## src/rtl/k2_pkg.sv

```systemverilog
// Shared constants and helpers for the Kyber-style K2 butterfly datapath.
// Provides modulus q, K^2 factor, coefficient width and 2^-1 mod q helper.
package k2_pkg;

    localparam int KYBER_Q   = 3329;
    localparam int K2_FACTOR = 169;
    localparam int COEF_W    = 12;
    localparam int HALF_Q    = 1665;

    typedef logic [COEF_W-1:0] coef_t;

    // Multiply by 2^-1 mod q: odd x maps to (x-1)/2 + (q+1)/2.
    function automatic coef_t k2_halve(coef_t x);
        coef_t h;
        h = {1'b0, x[COEF_W-1:1]};
        if (x[0]) begin
            h = h + coef_t'(HALF_Q);
        end
        return h;
    endfunction

endpackage

```

## src/rtl/k2_red.sv

```systemverilog
// Combinational K2RED: 24-bit product to 169*x mod q, fully reduced.
// Two K-RED folds (13*low - high) followed by one signed correction.
module k2_red
    import k2_pkg::*;
(
    input  logic [2*COEF_W-1:0] x_i,
    output logic [COEF_W-1:0]   r_o
);

    localparam int K = 13;

    logic [11:0] lo1_m;
    logic [11:0] lo2_m;
    logic [17:0] c1;
    logic [13:0] c2;

    // Fold twice; c1 in -65535..3315, c2 in -12..3571, then correct once.
    always_comb begin
        lo1_m = 12'(x_i[7:0]) * 12'(K);
        c1    = {6'd0, lo1_m} - {2'd0, x_i[23:8]};
        lo2_m = 12'(c1[7:0]) * 12'(K);
        c2    = {2'd0, lo2_m} - {{4{c1[17]}}, c1[17:8]};
        if (c2[13]) begin
            r_o = 12'(c2 + 14'(KYBER_Q));
        end else if (c2 >= 14'(KYBER_Q)) begin
            r_o = 12'(c2 - 14'(KYBER_Q));
        end else begin
            r_o = c2[11:0];
        end
    end

endmodule

```

## src/rtl/k2_gs_butterfly.sv

```systemverilog
// Gentleman-Sande inverse butterfly, 3-stage pipeline with global stall.
// Define K2_GS_HALVE_EN to scale both outputs by 2^-1 mod q in S3.
module k2_gs_butterfly
    import k2_pkg::*;
#(
    parameter int TAG_W = 8
) (
    input  logic             clk,
    input  logic             rst_n,
    input  logic             in_valid,
    output logic             in_ready,
    input  logic [11:0]      in_a,
    input  logic [11:0]      in_b,
    input  logic [11:0]      in_w,
    input  logic [TAG_W-1:0] in_tag,
    output logic             out_valid,
    input  logic             out_ready,
    output logic [11:0]      out_u,
    output logic [11:0]      out_v,
    output logic [TAG_W-1:0] out_tag
);

    logic             advance;

    logic             s1_vld_q;
    logic [11:0]      s1_u_q;
    logic [11:0]      s1_d_q;
    logic [11:0]      s1_w_q;
    logic [TAG_W-1:0] s1_tag_q;

    logic             s2_vld_q;
    logic [23:0]      s2_p_q;
    logic [11:0]      s2_u_q;
    logic [TAG_W-1:0] s2_tag_q;

    logic             s3_vld_q;
    logic [11:0]      s3_u_q;
    logic [11:0]      s3_v_q;
    logic [TAG_W-1:0] s3_tag_q;

    logic [12:0]      sum_m;
    logic [12:0]      dif_m;
    logic [11:0]      s1_u_d;
    logic [11:0]      s1_d_d;
    logic [23:0]      s2_p_d;
    logic [11:0]      red_v;
    logic [11:0]      s3_u_d;
    logic [11:0]      s3_v_d;

    // Whole pipe moves together unless the output is held.
    assign advance  = !s3_vld_q || out_ready;
    assign in_ready = advance;

    // Modular add and subtract of the incoming coefficients.
    always_comb begin
        sum_m = {1'b0, in_a} + {1'b0, in_b};
        dif_m = {1'b0, in_a} - {1'b0, in_b};
        if (sum_m >= 13'(KYBER_Q)) begin
            s1_u_d = 12'(sum_m - 13'(KYBER_Q));
        end else begin
            s1_u_d = sum_m[11:0];
        end
        if (dif_m[12]) begin
            s1_d_d = 12'(dif_m + 13'(KYBER_Q));
        end else begin
            s1_d_d = dif_m[11:0];
        end
        s2_p_d = {12'd0, s1_d_q} * {12'd0, s1_w_q};
    end

    k2_red u_red (
        .x_i (s2_p_q),
        .r_o (red_v)
    );

    // Optional 2^-1 scaling applied to both outputs before S3.
    always_comb begin
`ifdef K2_GS_HALVE_EN
        s3_u_d = k2_halve(s2_u_q);
        s3_v_d = k2_halve(red_v);
`else
        s3_u_d = s2_u_q;
        s3_v_d = red_v;
`endif
    end

    // S1: sum, difference, twiddle and tag; bubble when no input.
    always_ff @(posedge clk or negedge rst_n) begin
        if (!rst_n) begin
            s1_vld_q <= 1'b0;
            s1_u_q   <= '0;
            s1_d_q   <= '0;
            s1_w_q   <= '0;
            s1_tag_q <= '0;
        end else if (advance) begin
            s1_vld_q <= in_valid;
            s1_u_q   <= s1_u_d;
            s1_d_q   <= s1_d_d;
            s1_w_q   <= in_w;
            s1_tag_q <= in_tag;
        end
    end

    // S2: full 24-bit product with u and tag riding along.
    always_ff @(posedge clk or negedge rst_n) begin
        if (!rst_n) begin
            s2_vld_q <= 1'b0;
            s2_p_q   <= '0;
            s2_u_q   <= '0;
            s2_tag_q <= '0;
        end else if (advance) begin
            s2_vld_q <= s1_vld_q;
            s2_p_q   <= s2_p_d;
            s2_u_q   <= s1_u_q;
            s2_tag_q <= s1_tag_q;
        end
    end

    // S3: reduced results, held while the consumer stalls.
    always_ff @(posedge clk or negedge rst_n) begin
        if (!rst_n) begin
            s3_vld_q <= 1'b0;
            s3_u_q   <= '0;
            s3_v_q   <= '0;
            s3_tag_q <= '0;
        end else if (advance) begin
            s3_vld_q <= s2_vld_q;
            s3_u_q   <= s3_u_d;
            s3_v_q   <= s3_v_d;
            s3_tag_q <= s2_tag_q;
        end
    end

    assign out_valid = s3_vld_q;
    assign out_u     = s3_u_q;
    assign out_v     = s3_v_q;
    assign out_tag   = s3_tag_q;

endmodule

```

## config.mk

```make
export PLATFORM = asap7
export DESIGN_NAME = k2_gs_butterfly
export DESIGN_NICKNAME = d
export VERILOG_FILES = /design/src/rtl/k2_pkg.sv /design/src/rtl/k2_red.sv /design/src/rtl/k2_gs_butterfly.sv
export SDC_FILE = /design/constraint.sdc
export NUM_CORES = 1
export LEC_CHECK = 0
export ABC_AREA = 1
export BUFFER_PORTS_ARGS = -buffer_cell BUFx4_ASAP7_75t_R
export CAP_MARGIN = 30
export CORE_MARGIN = 2
export CORE_UTILIZATION = 55
export CORNER = TC
export DETAILED_ROUTE_END_ITERATION = 10
export PLACE_DENSITY_LB_ADDON = 0.25
export RECOVER_POWER = 100
export SYNTH_ARGS = -nofsm -noshare
export SYNTH_HDL_FRONTEND = slang
export SYNTH_HIERARCHICAL = 1
export SYNTH_MINIMUM_KEEP_SIZE = 0
export SYNTH_SLANG_ARGS = --single-unit
```

## constraint.sdc

```tcl
# times in ps, capacitances in fF
create_clock -name clk -period 1180 [get_ports clk]
set_input_delay 118 -clock clk [delete_from_list [all_inputs] [get_ports clk]]
set_output_delay 118 -clock clk [all_outputs]
set_load 0.5 [all_outputs]
```

=== Yosys cells after proc, flatten, opt, wreduce, memory -nomap -nowiden ===
Index checks and enable logic that the tools add are counted.

* Muxes and demuxes: 4
* Multipliers: 3
* Add/subtract/negate cells: 8
* Reductions and logical operators: 2
* Order comparisons: 2

{| class="wikitable"
|+ Operator list
! kind !! number
|-
| $mux 12 || 4
|-
| $add 12x12->12 const B || 2
|-
| $mul 12x12->24 || 1
|-
| $mul 8x4->12 const B || 2
|-
| $sub 12x12->12 const B || 2
|-
| $sub 12x16->17 || 1
|-
| $ge 14x12->1 const B || 1
|-
| $sub 13x9->14 || 1
|-
| $add 12x12->13 || 1
|-
| $ge 13x12->1 const B || 1
|-
| $sub 12x12->13 || 1
|-
| $logic_not 1->1 || 1
|-
| $logic_or 1x1->1 || 1
|}

* Register bits after elaboration: 123
* Input port bits: 48
* Output and inout port bits: 34
* Word-level logic and storage cells: 32

=== Longest topological paths before layout ===
Gate-level depths: netlist of run 1.

* Depth in word-level cells: 7
* Mapped depth: 37
* Mapped depth without buffers: 36

=== Modules after synthesis ===
The synthesis of run 1 kept the hierarchy.

{| class="wikitable"
|+ By module, submodules not included
! module !! instances !! area each (µm²) !! cells each !! sequential area each (µm²)
|-
| k2_gs_butterfly || 1 || 161.561 || 1310 || 46.627
|-
| k2_red || 1 || 59.691 || 563 || 0.000
|}

=== Worst setup path after synthesis of run 1 ===
OpenSTA, ideal clock, no wires.

* Path type: reg-to-reg
* From: register s2_p_q[2]
* To: register s3_v_q[11], in the netlist out_v[11]
* Path slack: 56.5 ps
* Cell stages (with the launch flop): 33
* Library setup time: 19.3 ps
* Path buffers: 0
* Arrival: 1104.2 ps
* Clock period less this slack: 1123.5 ps
* Data required time: 1160.7 ps
* Cell sequence: DFFASRHQNx1 > INVx1 > FAx1 > XOR2x2 > FAx1 > INVx1 > NAND2x2 > AOI21x1 > NOR2x2 > INVx1 > FAx1 > INVx1 > FAx1 > FAx1 > FAx1 > INVx1 > OAI21x1 > INVx2 > NOR2x2 > INVx1 > NOR2x1 > OAI21x1 > OR3x1 > OA211x2 > FAx1 > INVx1 > AOI21x1 > NAND2x1 > NOR3x2 > NOR2x2 > NOR2x2 > AOI21x1 > AO21x1

* Cells in the longest elaborated chain, start to end: 7
* Elaborated cells on any way between the ends: 9
* Those cells by class: add/sub: 4; mul: 2; order compare: 1; mux: 2

{| class="wikitable"
|+ RTL lines
! what !! line !! text
|-
| from (decl) || k2_gs_butterfly.sv:32 || <nowiki>logic [23:0] s2_p_q;</nowiki>
|-
| from (signal assigned) || k2_gs_butterfly.sv:113 || <nowiki>s2_p_q <= s2_p_d;</nowiki>
|-
| $mul 8x4->12 (*) || k2_red.sv:19 || <nowiki>lo1_m = 12'(x_i[7:0]) * 12'(K);</nowiki>
|-
| $sub 12x16->17 (*) || k2_red.sv:20 || <nowiki>c1 = {6'd0, lo1_m} - {2'd0, x_i[23:8]};</nowiki>
|-
| $mul 8x4->12 || k2_red.sv:21 || <nowiki>lo2_m = 12'(c1[7:0]) * 12'(K);</nowiki>
|-
| $sub 13x9->14 (*) || k2_red.sv:22 || <nowiki>c2 = {2'd0, lo2_m} - {{4{c1[17]}}, c1[17:8]};</nowiki>
|-
| $sub 12x12->12 / $ge 14x12->1 (equally long branches) || k2_red.sv:26, k2_red.sv:25 ||
|-
| $mux 12 || k2_red.sv:25 || <nowiki>end else if (c2 >= 14'(KYBER_Q)) begin</nowiki>
|-
| $mux 12 (*) || k2_red.sv:23 || <nowiki>if (c2[13]) begin</nowiki>
|-
| named net red_v[11] || k2_gs_butterfly.sv:46 || <nowiki>logic [11:0] red_v;</nowiki>
|-
| to (signal assigned) || k2_gs_butterfly.sv:129 || <nowiki>s3_v_q <= s3_v_d;</nowiki>
|-
| to (decl) || k2_gs_butterfly.sv:38 || <nowiki>logic [11:0] s3_v_q;</nowiki>
|}

Mark *: on every way through the listed nets, which the timed path passes. The rest lies on a longest branch.
A chain may end at the register's enable or synchronous reset.

=== Final worst setup path of run 1 ===
* From: register s2_p_q[1]
* To: register s3_v_q[0], in the netlist out_v[0]

* Cells in the longest elaborated chain, start to end: 7
* Elaborated cells on any way between the ends: 9
* Those cells by class: add/sub: 4; mul: 2; order compare: 1; mux: 2

{| class="wikitable"
|+ RTL lines
! what !! line
|-
| $mul 8x4->12 (*) || k2_red.sv:19
|-
| $sub 12x16->17 (*) || k2_red.sv:20
|-
| $mul 8x4->12 || k2_red.sv:21
|-
| $sub 13x9->14 (*) || k2_red.sv:22
|-
| $ge 14x12->1 || k2_red.sv:25
|-
| $mux 12 || k2_red.sv:25
|-
| $mux 12 (*) || k2_red.sv:23
|-
| named net red_v[0] || k2_gs_butterfly.sv:46
|}

Marked as above.

==> results of run 1 <==
-- state kept, by name, summed over array words and instances, names as in the netlist, 12 cells and up --
name,cells
s2_p_q,24
s1_d_q,12
out_v,12
out_u,12
s2_u_q,12
s1_w_q,12
s1_u_q,12
-- layer usage --
metal	global-route usage	share of wire	up-vias
M1	-	-	5681
M2	0.1903	0.36	8410
M3	0.1911	0.54	659
M4	0.02293	0.086	69
M5	0.01374	0.018	0
M6	0	0	0
M7	0	0	-
-- placed cells by master, fill, tap and decap left out, types with 81 or more instances in the layout --
| cell | instances |
|---|---|
| AO21x1 | 149 |
| INVx1 | 382 |
| BUFx4 | 81 |
| FAx1 | 127 |
| NAND2x1 | 131 |
| AOI21x1 | 86 |
| NOR2x1 | 276 |
| OAI21x1 | 107 |
| XOR2x2 | 125 |
| DFFASRHQNx1 | 123 |
| TIEHIx1 | 123 |
| AND2x2 | 88 |
-- worst max-delay path: cells and delay by family (launching register included) --
family          cells  cell delay (ps)
fa+ha+maj           7              350
buf+inv            11              266
compound gates      9              248
simple gates        6              148
flops               1               56
xor+xnor            1               41
-- per-stage QoR --
step | utilization | setup WS (ps) | cells | TNS [ps]
detailed placement | 0.5965 | -21.41 | 2170 | -114.0
global route | 0.6115 | -2.745 | 2206 | -2.951
floorplan | - | 56.54 | 1995 | 0
CTS | 0.6123 | 20.75 | 2203 | 0
global placement | 0.5957 | 7.772 | 2169 | 0
finish | 0.6115 | 45.05 | 2206 | 0
-- cell families after synthesis --
| kind of cell | share of synthesized area |
|---|---|
| and+or+nand+nor | 0.2606 |
| buffers and inverters | 0.1026 |
| AOI/OAI and AO/OA | 0.1952 |
| xor gates and xnor gates | 0.1094 |
| adders and majority gates | 0.1213 |
| DFF | 0.2107 |
| other | 0.0001977 |
-- worst max path at each step --
stage          depth (start not counted)  startpoint  slack [ps]   endpoint
2_1_floorplan                         32   s2_p_q[2]          57  out_v[11]
3_3_place_gp                          32   s2_p_q[2]           8  out_v[11]
3_5_place_dp                          31   s2_p_q[2]         -21   out_v[0]
4_1_cts                               34   s2_p_q[1]          21   out_v[0]
5_1_grt                               34   s2_p_q[1]          -3   out_v[0]
6_report                              34   s2_p_q[1]          45   out_v[0]
-- repair_timing --
item,4_1_cts,5_1_grt
setup buffers,1,3
endpoints found under the setup margin,7,10
pin swaps,0,2
-- Yosys cell counts (2+ instances only) --
cell type,number
INVx1,383
NOR2x1,275
AO21x1,149
NAND2x1,130
FAx1,127
XOR2x2,125
DFFASRHQNx1,123
OAI21x1,107
AND2x2,87
AOI21x1,86
BUFx2,50
AND3x1,25
OA21x2,21
NAND3x1,20
NOR3x1,17
NOR2x2,16
XNOR2x2,15
OR3x1,12
AO32x1,10
AOI22x1,9
INVx2,8
OR2x2,8
XOR2x1,8
MAJx2,7
NAND2x2,7
BUFx6f,6
AND2x4,4
AO22x1,4
AOI211x1,4
OA211x2,4
AND4x1,3
AO21x2,3
AO221x1,2
BUFx12f,2
BUFx3,2
INVx3,2
OA22x2,2
OAI22x1,2
XNOR2x1,2
-- layout make-up --
| cell class | count | area (µm²) |
|---|---|---|
| fillers | 2168 | 153.0 |
| well taps | 146 | 4.257 |
| clock inverters | 12 | 2.304 |
| repair buffers | 94 | 9.317 |
| clock buffers | 20 | 3.820 |
| inverters | 393 | 17.41 |
| flip-flops and latches | 123 | 46.63 |
| tie cells | 123 | 5.380 |
| multi-input cells | 1295 | 151.7 |
==> flow_metrics.tcl, run 1 <==
set metrics [dict create \
    status "finished, violations left" \
    failed_checks "capacitance limit, slew limit" \
    wl_um 4051 \
    synth_area_um2 221.3 \
    insertion_delay_ps 87 \
    drive_above_1_share 0.2121 \
    synth_seq_cells 123 \
    cp.required_ps 1246 \
    grt_pass1_wl_um 6820 \
    die_h_um 24.06 \
    drv_slew 114 \
    synth_area_leaders "DFFASRHQNx1, FAx1, NOR2x1" \
    ys_seq_area_frac 0.2107 \
    final_area_um2 240.8 \
    period_minus_slack_ps 1135 \
    gp_congestion 0.5919 \
    synth_cells 1873 \
    slew_headroom -0.5244 \
    dp_hpwl_um 3358 \
    start_kind "flip-flop" \
    worstHoldEndpoint "s2_p_q[2]" \
    die_w_um 24.06 \
    yosysWarnings 33 \
    vias 14819 \
    wl_m2_um 1439 \
    initial_core_util 0.5618 \
    finalHoldViolations 0 \
    hold_path_depth 1 \
    hold_slack_ps 56.31 \
    max_stage_delay_ps 66 \
    fin_worst_skew_ps 7.040 \
    worstReg2RegEnd "out_v[0]" \
    rrSetupSlack_ps 45 \
    io_buffers 81 \
    arrival_ps 1201 \
    async_flop_share 1.000 \
    grt_usage 0.08665 \
    worst_pin_slew_ps 487.8 \
    ios 82 \
    hold_class "flip-flop to flip-flop" \
    maxCapViolations 1 \
    max_freq_mhz 881.1 \
    path_clk_slew_ps 16 \
    min_from "s2_p_q[2]" \
    cts_num_sinks 123 \
    ys.flop_type "DFFASRHQNx1" \
    endpoint_kind "flip-flop" \
    area_growth_syn_to_layout_pct 8.844 \
    ctsHoldBuffers 0 \
    cts_buffers 17 \
    finalSetupViolations 0 \
    avgRoutedWirePerCell_um 1.836 \
    h-tree-depth 4 \
    ant_nets 0 \
    grt-ovfl-total 0 \
    synth_top_cell_area_share 0.2107 \
    syn_avg_cell_area_um2 0.1181 \
    min_period_over_period 0.9618 \
    wl_m3_um 2192 \
    drc 0 \
    rows 73 \
    cpMostUsedCell "INVx1" \
    cts_tree "done" \
    cp_slowest_cell "FAx1" \
    nets 2222 \
    clock_path_buffers 2 \
    timing.rr.start "s2_p_q[1]" \
    synth_top_area_cell "DFFASRHQNx1" \
    reg2reg_depth 34 \
    viasPerCell 6.718 \
    grt_pass1_vias 14266 \
    ctsResizeCount 0 \
    place_area_um2 234.9 \
    diodes 0 \
    dr.pass1.iters 3 \
    m4RoutedLength_um 348 \
    coreArea_um2 393.8 \
    cts_root_buf "BUFx4" \
    crit_fanout 6 \
    drtIter0Drc 256 \
    synth.distinct_cells 45 \
    critPathKind "flip-flop to flip-flop" \
    grt_max_degree 114 \
    dieArea_um2 578.7 \
]
Power of run 1 is left out: the tool's default activity adds up to more than one toggle a clock period on the data nets, which glitch-free logic cannot reach.
==> run 2, diff against run 1 <==
--- a/config.mk
+++ b/config.mk
@@ -8,8 +8,10 @@
 export ABC_AREA = 1
 export BUFFER_PORTS_ARGS = -buffer_cell BUFx4_ASAP7_75t_R
 export CAP_MARGIN = 30
+export CELL_PAD_IN_SITES_DETAIL_PLACEMENT = 0
+export CELL_PAD_IN_SITES_GLOBAL_PLACEMENT = 1
 export CORE_MARGIN = 2
-export CORE_UTILIZATION = 55
+export CORE_UTILIZATION = 50
 export CORNER = TC
 export DETAILED_ROUTE_END_ITERATION = 10
 export PLACE_DENSITY_LB_ADDON = 0.25
==> flow_metrics.tcl, run 2 (synthesis results as in run 1) <==
set metrics [dict create \
    status "finished, violations left" \
    failed_checks "capacitance limit, slew limit" \
    clock_path_buffers 2 \
    finalSetupViolations 0 \
    ant_nets 0 \
    finalWorstSetupSlack_ps 55.43 \
    die_w_um 25.04 \
    slew_headroom -0.6060 \
    regMostFlops "s2_p_q" \
    min_from "s2_p_q[2]" \
    worstReg2RegEnd "out_v[11]" \
    max_freq_mhz 889.2 \
    h-tree-depth 4 \
    place_area_um2 235.2 \
    drc 0 \
    drive_above_1_share 0.2138 \
    ctsHoldBuffers 0 \
    start_kind "flip-flop" \
    grt_max_degree 115 \
    grt-ovfl-total 0 \
    largest_reg_flops 24 \
    path_delay_family "adder cells" \
    avgRoutedWirePerCell_um 1.889 \
    insertion_delay_ps 88 \
    area_growth_syn_to_layout_pct 8.580 \
    finalHoldViolations 0 \
    dieArea_um2 626.8 \
    ctsResizeCount 0 \
    endpoint_kind "flip-flop" \
    cts_tree "done" \
    nets 2225 \
    crit_fanout 6 \
    vias 14749 \
    arrival_ps 1192 \
    ios 82 \
    die_h_um 25.04 \
    maxCapViolations 1 \
    rows 77 \
    rrSetupSlack_ps 55 \
    post-place-ws_ps -27.72 \
    timing.rr.start "s2_p_q[1]" \
    dp_hpwl_um 3437 \
    final_area_um2 240.2 \
    grt_pass1_wl_um 6960 \
    drtIter0Drc 302 \
    layout_common_cells "INVx1, NOR2x1, AO21x1, NAND2x1, FAx1" \
    hold_path_depth 1 \
    path_clk_slew_ps 15 \
    final_common_cell "INVx1" \
    coreArea_um2 435.6 \
    hold_class "flip-flop to flip-flop" \
    worst_pin_slew_ps 513.9 \
    wl_um 4188 \
    cp.required_ps 1248 \
    critPathKind "flip-flop to flip-flop" \
    period_minus_slack_ps 1125 \
    min_period_over_period 0.9530 \
    cts_buffers 17 \
    crit_buf_inv 10 \
    hold_slack_ps 56.09 \
    cts_num_sinks 123 \
    reg2reg_depth 34 \
    drv_slew 115 \
    cp_slowest_cell "FAx1" \
    max_stage_delay_ps 68 \
    diodes 0 \
    grt_usage 0.08382 \
    fin_worst_skew_ps 8.282 \
    grt_pass1_vias 14196 \
    io_buffers 81 \
    dr.pass1.iters 3 \
    initial_core_util 0.5079 \
    setup_tns_ps 0 \
    cts_root_buf "BUFx4" \
    viasPerCell 6.653 \
    gp_congestion 0.5745 \
    worstHoldEndpoint "s2_p_q[2]" \
]
run 2: changes by cell type in the layout (fill, tap and decap cells not counted), sizes merged:
cell | previous run | this run
CKINVDC | 5 | 0
INV | 400 | 405
BUF | 114 | 117
run 2: worst max path at each step:
| stage | cells past startpoint | from | slack [ps] | to |
|---|---|---|---|---|
| floorplan | 32 | s2_p_q[2] | 57 | out_v[11] |
| global placement | 32 | s2_p_q[2] | -0.2 | out_v[11] |
| detailed placement | 32 | s2_p_q[2] | -28 | out_v[11] |
| CTS | 34 | s2_p_q[1] | 6 | out_v[0] |
| global route | 34 | s2_p_q[1] | -2 | out_v[11] |
| finish | 34 | s2_p_q[1] | 55 | out_v[11] |
run 2: what timing repair did:
action,in CTS,in global routing
setup endpoints to repair,10,10
setup buffers,1,6
pin swaps,0,5
run 2: cell type report:
| cell class | instances | area (µm²) |
|---|---|---|
| clock inverter | 12 | 1.094 |
| multi-input combinational | 1295 | 151.8 |
| timing repair buffer | 97 | 9.579 |
| sequential | 123 | 46.63 |
| clock buffer | 20 | 3.893 |
| tap | 154 | 4.491 |
| fill | 2499 | 195.4 |
| inverter | 393 | 17.41 |
| tie | 123 | 5.380 |
run 2: per-layer routing:
metal  wire (µm)  global-route usage
M5           112             0.01560
M7             0                   0
M2          1598              0.1901
M4           273             0.01998
M6             0                   0
M3          2204              0.1800
run 2: per-stage QoR:
stage	util	cells
after global routing	0.5515	2217
final	0.5515	2217
after floorplan	-	1995
after CTS	0.5517	2211
after global placement	0.5391	2177
after detailed placement	0.5401	2178
Power of run 2 is left out for the same reason.
==> run 3, diff against run 2 <==
--- a/config.mk
+++ b/config.mk
@@ -18,6 +18,4 @@
 export RECOVER_POWER = 100
 export SYNTH_ARGS = -nofsm -noshare
 export SYNTH_HDL_FRONTEND = slang
-export SYNTH_HIERARCHICAL = 1
-export SYNTH_MINIMUM_KEEP_SIZE = 0
 export SYNTH_SLANG_ARGS = --single-unit
==> flow_metrics.tcl, run 3 <==
set metrics [dict create \
    dp_hpwl_um 3343 \
    start_kind "flip-flop" \
    grt_use_m3 0.1774 \
    cpMostUsedCell "INVx1" \
    worst_pin_slew_ps 602.1 \
    fin_worst_skew_ps 9.715 \
    drc 0 \
    diodes 0 \
    grt_pass1_vias 13845 \
    synth_most_common_cell "INVx1" \
    avgRoutedWirePerCell_um 1.839 \
    finalHoldViolations 0 \
    die_w_um 24.81 \
    area_growth_syn_to_layout_pct 9.080 \
    hold_class "input port to flip-flop" \
    setup_tns_ps 0 \
    worstReg2RegEnd "out_v[10]" \
    cts_num_sinks 123 \
    layout_common_cells "INVx1, NOR2x1, AO21x1, FAx1" \
    synth_cells 1837 \
    syn_avg_cell_area_um2 0.1179 \
    ant_nets 0 \
    grt-ovfl-total 0 \
    slew_headroom -0.8815 \
    arrival_ps 1169 \
    max_freq_mhz 900.4 \
    h-tree-depth 4 \
    coreArea_um2 425.5 \
    rsz0062_at_grt "false" \
    wl_um 3997 \
    rrSetupSlack_ps 69 \
    cp_slowest_cell "DFFASRHQNx1" \
    synth_seq_cells 123 \
    startpoint "s2_p_q[0]" \
    vias 14286 \
    final_common_cell "INVx1" \
    insertion_delay_ps 89 \
    die_h_um 24.81 \
    synth_top_area_cell "DFFASRHQNx1" \
    ios 82 \
    n_fill_cell 2444 \
    cp.depth 29 \
    maxCapViolations 2 \
    grt_pass1_wl_um 6703 \
    critPathKind "flip-flop to flip-flop" \
    crit_buf_inv 7 \
    ys_seq_area_frac 0.2153 \
    cp-endpoint "out_v[10]" \
    crit_fanout 6 \
    use_m4 0.02006 \
    seqCellArea_um2 46.63 \
    dr.pass1.iters 4 \
    rows 76 \
    dieArea_um2 615.7 \
    grt_usage 0.08133 \
    synth_top_cell_area_share 0.2153 \
    cts_root_buf "BUFx4" \
    path_clk_slew_ps 16 \
    period_minus_slack_ps 1111 \
    gr-usage-m2 0.1788 \
    timing.rr.start "s2_p_q[0]" \
    cts_tree "done" \
    io_buffers 81 \
    drv_slew 172 \
    nets 2187 \
    viasPerCell 6.571 \
    ys.flop_type "DFFASRHQNx1" \
    max_stage_delay_ps 93 \
    cts_buffers 17 \
    drtIter0Drc 279 \
    synth.distinct_cells 41 \
    cts_setup_buffers 0 \
    status "finished, violations left" \
    ctsResizeCount 0 \
    ctsHoldBuffers 0 \
    min_period_over_period 0.9412 \
    failed_checks "capacitance limit, slew limit" \
    grt_max_degree 106 \
    multi_input_area_um2 148.6 \
    async_flop_share 1.000 \
    top_usage_layer "M2" \
    reg2reg_depth 29 \
    synth_area_leaders "DFFASRHQNx1, FAx1, NOR2x1" \
    cp.required_ps 1239 \
    path_delay_family "adder cells" \
    synth_area_um2 216.6 \
    endpoint_kind "flip-flop" \
    clock_path_buffers 2 \
    largest_reg_flops 24 \
    initial_core_util 0.5091 \
    yosysWarnings 1 \
    regMostFlops "s2_p_q" \
    drive_above_1_share 0.2018 \
    synthTopCellsByCount "INVx1, NOR2x1, AO21x1" \
    finalSetupViolations 0 \
    gp_congestion 0.5916 \
]
==> run 3: cell type report <==
cell class / instances / area share
tie: 123 / 0.02277
clock inverter: 10 / 0.004998
multi-input combinational: 1271 / 0.6290
timing repair buffer: 89 / 0.03752
sequential: 123 / 0.1973
inverter: 385 / 0.07207
clock buffer: 21 / 0.01759
tap: 152 / 0.01876
==> run 3: worst min-delay path by stage <==
stage / from / end / slack (ps) / cells past startpoint
6_report: in_tag[2] / s1_tag_q[2] / 56 / 2
5_1_grt: in_tag[4] / s1_tag_q[4] / 49 / 2
4_1_cts: rst_n / out_v[6] / 47 / 1
3_5_place_dp: s1_u_q[1] / s1_u_q[1] / 57 / 1
3_3_place_gp: s1_u_q[1] / s1_u_q[1] / 57 / 1
2_1_floorplan: s1_u_q[1] / s1_u_q[1] / 55 / 1
==> run 3: metrics by stage <==
step	setup WS [ps]	hold slack (ps)	area, µm²	cells	util
final	69.37	55.69	236.3	2174	0.5553
after floorplan	144.7	54.68	222.0	1959	-
after global placement	69.86	56.91	230.7	2138	0.5422
after CTS	39.24	46.60	236.7	2171	0.5563
after global routing	6.805	49.27	236.3	2174	0.5553
after detailed placement	44.59	57.30	231.4	2140	0.5437
==> run 3: cells by family after synthesis <==
| group | share of synthesized area |
|---|---|
| XOR/XNOR | 0.1075 |
| AND/OR/NAND/NOR | 0.2597 |
| adder cells (fa/ha/maj) | 0.1234 |
| flip-flops | 0.2153 |
| other | 0.0002019 |
| buffers and inverters | 0.09847 |
| AO/OA/AOI/OAI | 0.1955 |
==> run 3: worst reg2reg max path: cells and delay by family, from the launching register on <==
family	cells	stage delay, ps
compound gates	5	126
xor+xnor	3	125
fa+ha+maj	4	283
buf+inv	7	196
flops	1	93
simple gates	10	263
==> run 3: metal layers <==
layer / vias to the layer above / wire, µm
M1: 5575 / -
M2: 8129 / 1510
M3: 508 / 2136
M4: 74 / 263
M5: 0 / 87
M6: 0 / 0
M7: - / 0
Power of run 3 is left out for the same reason.
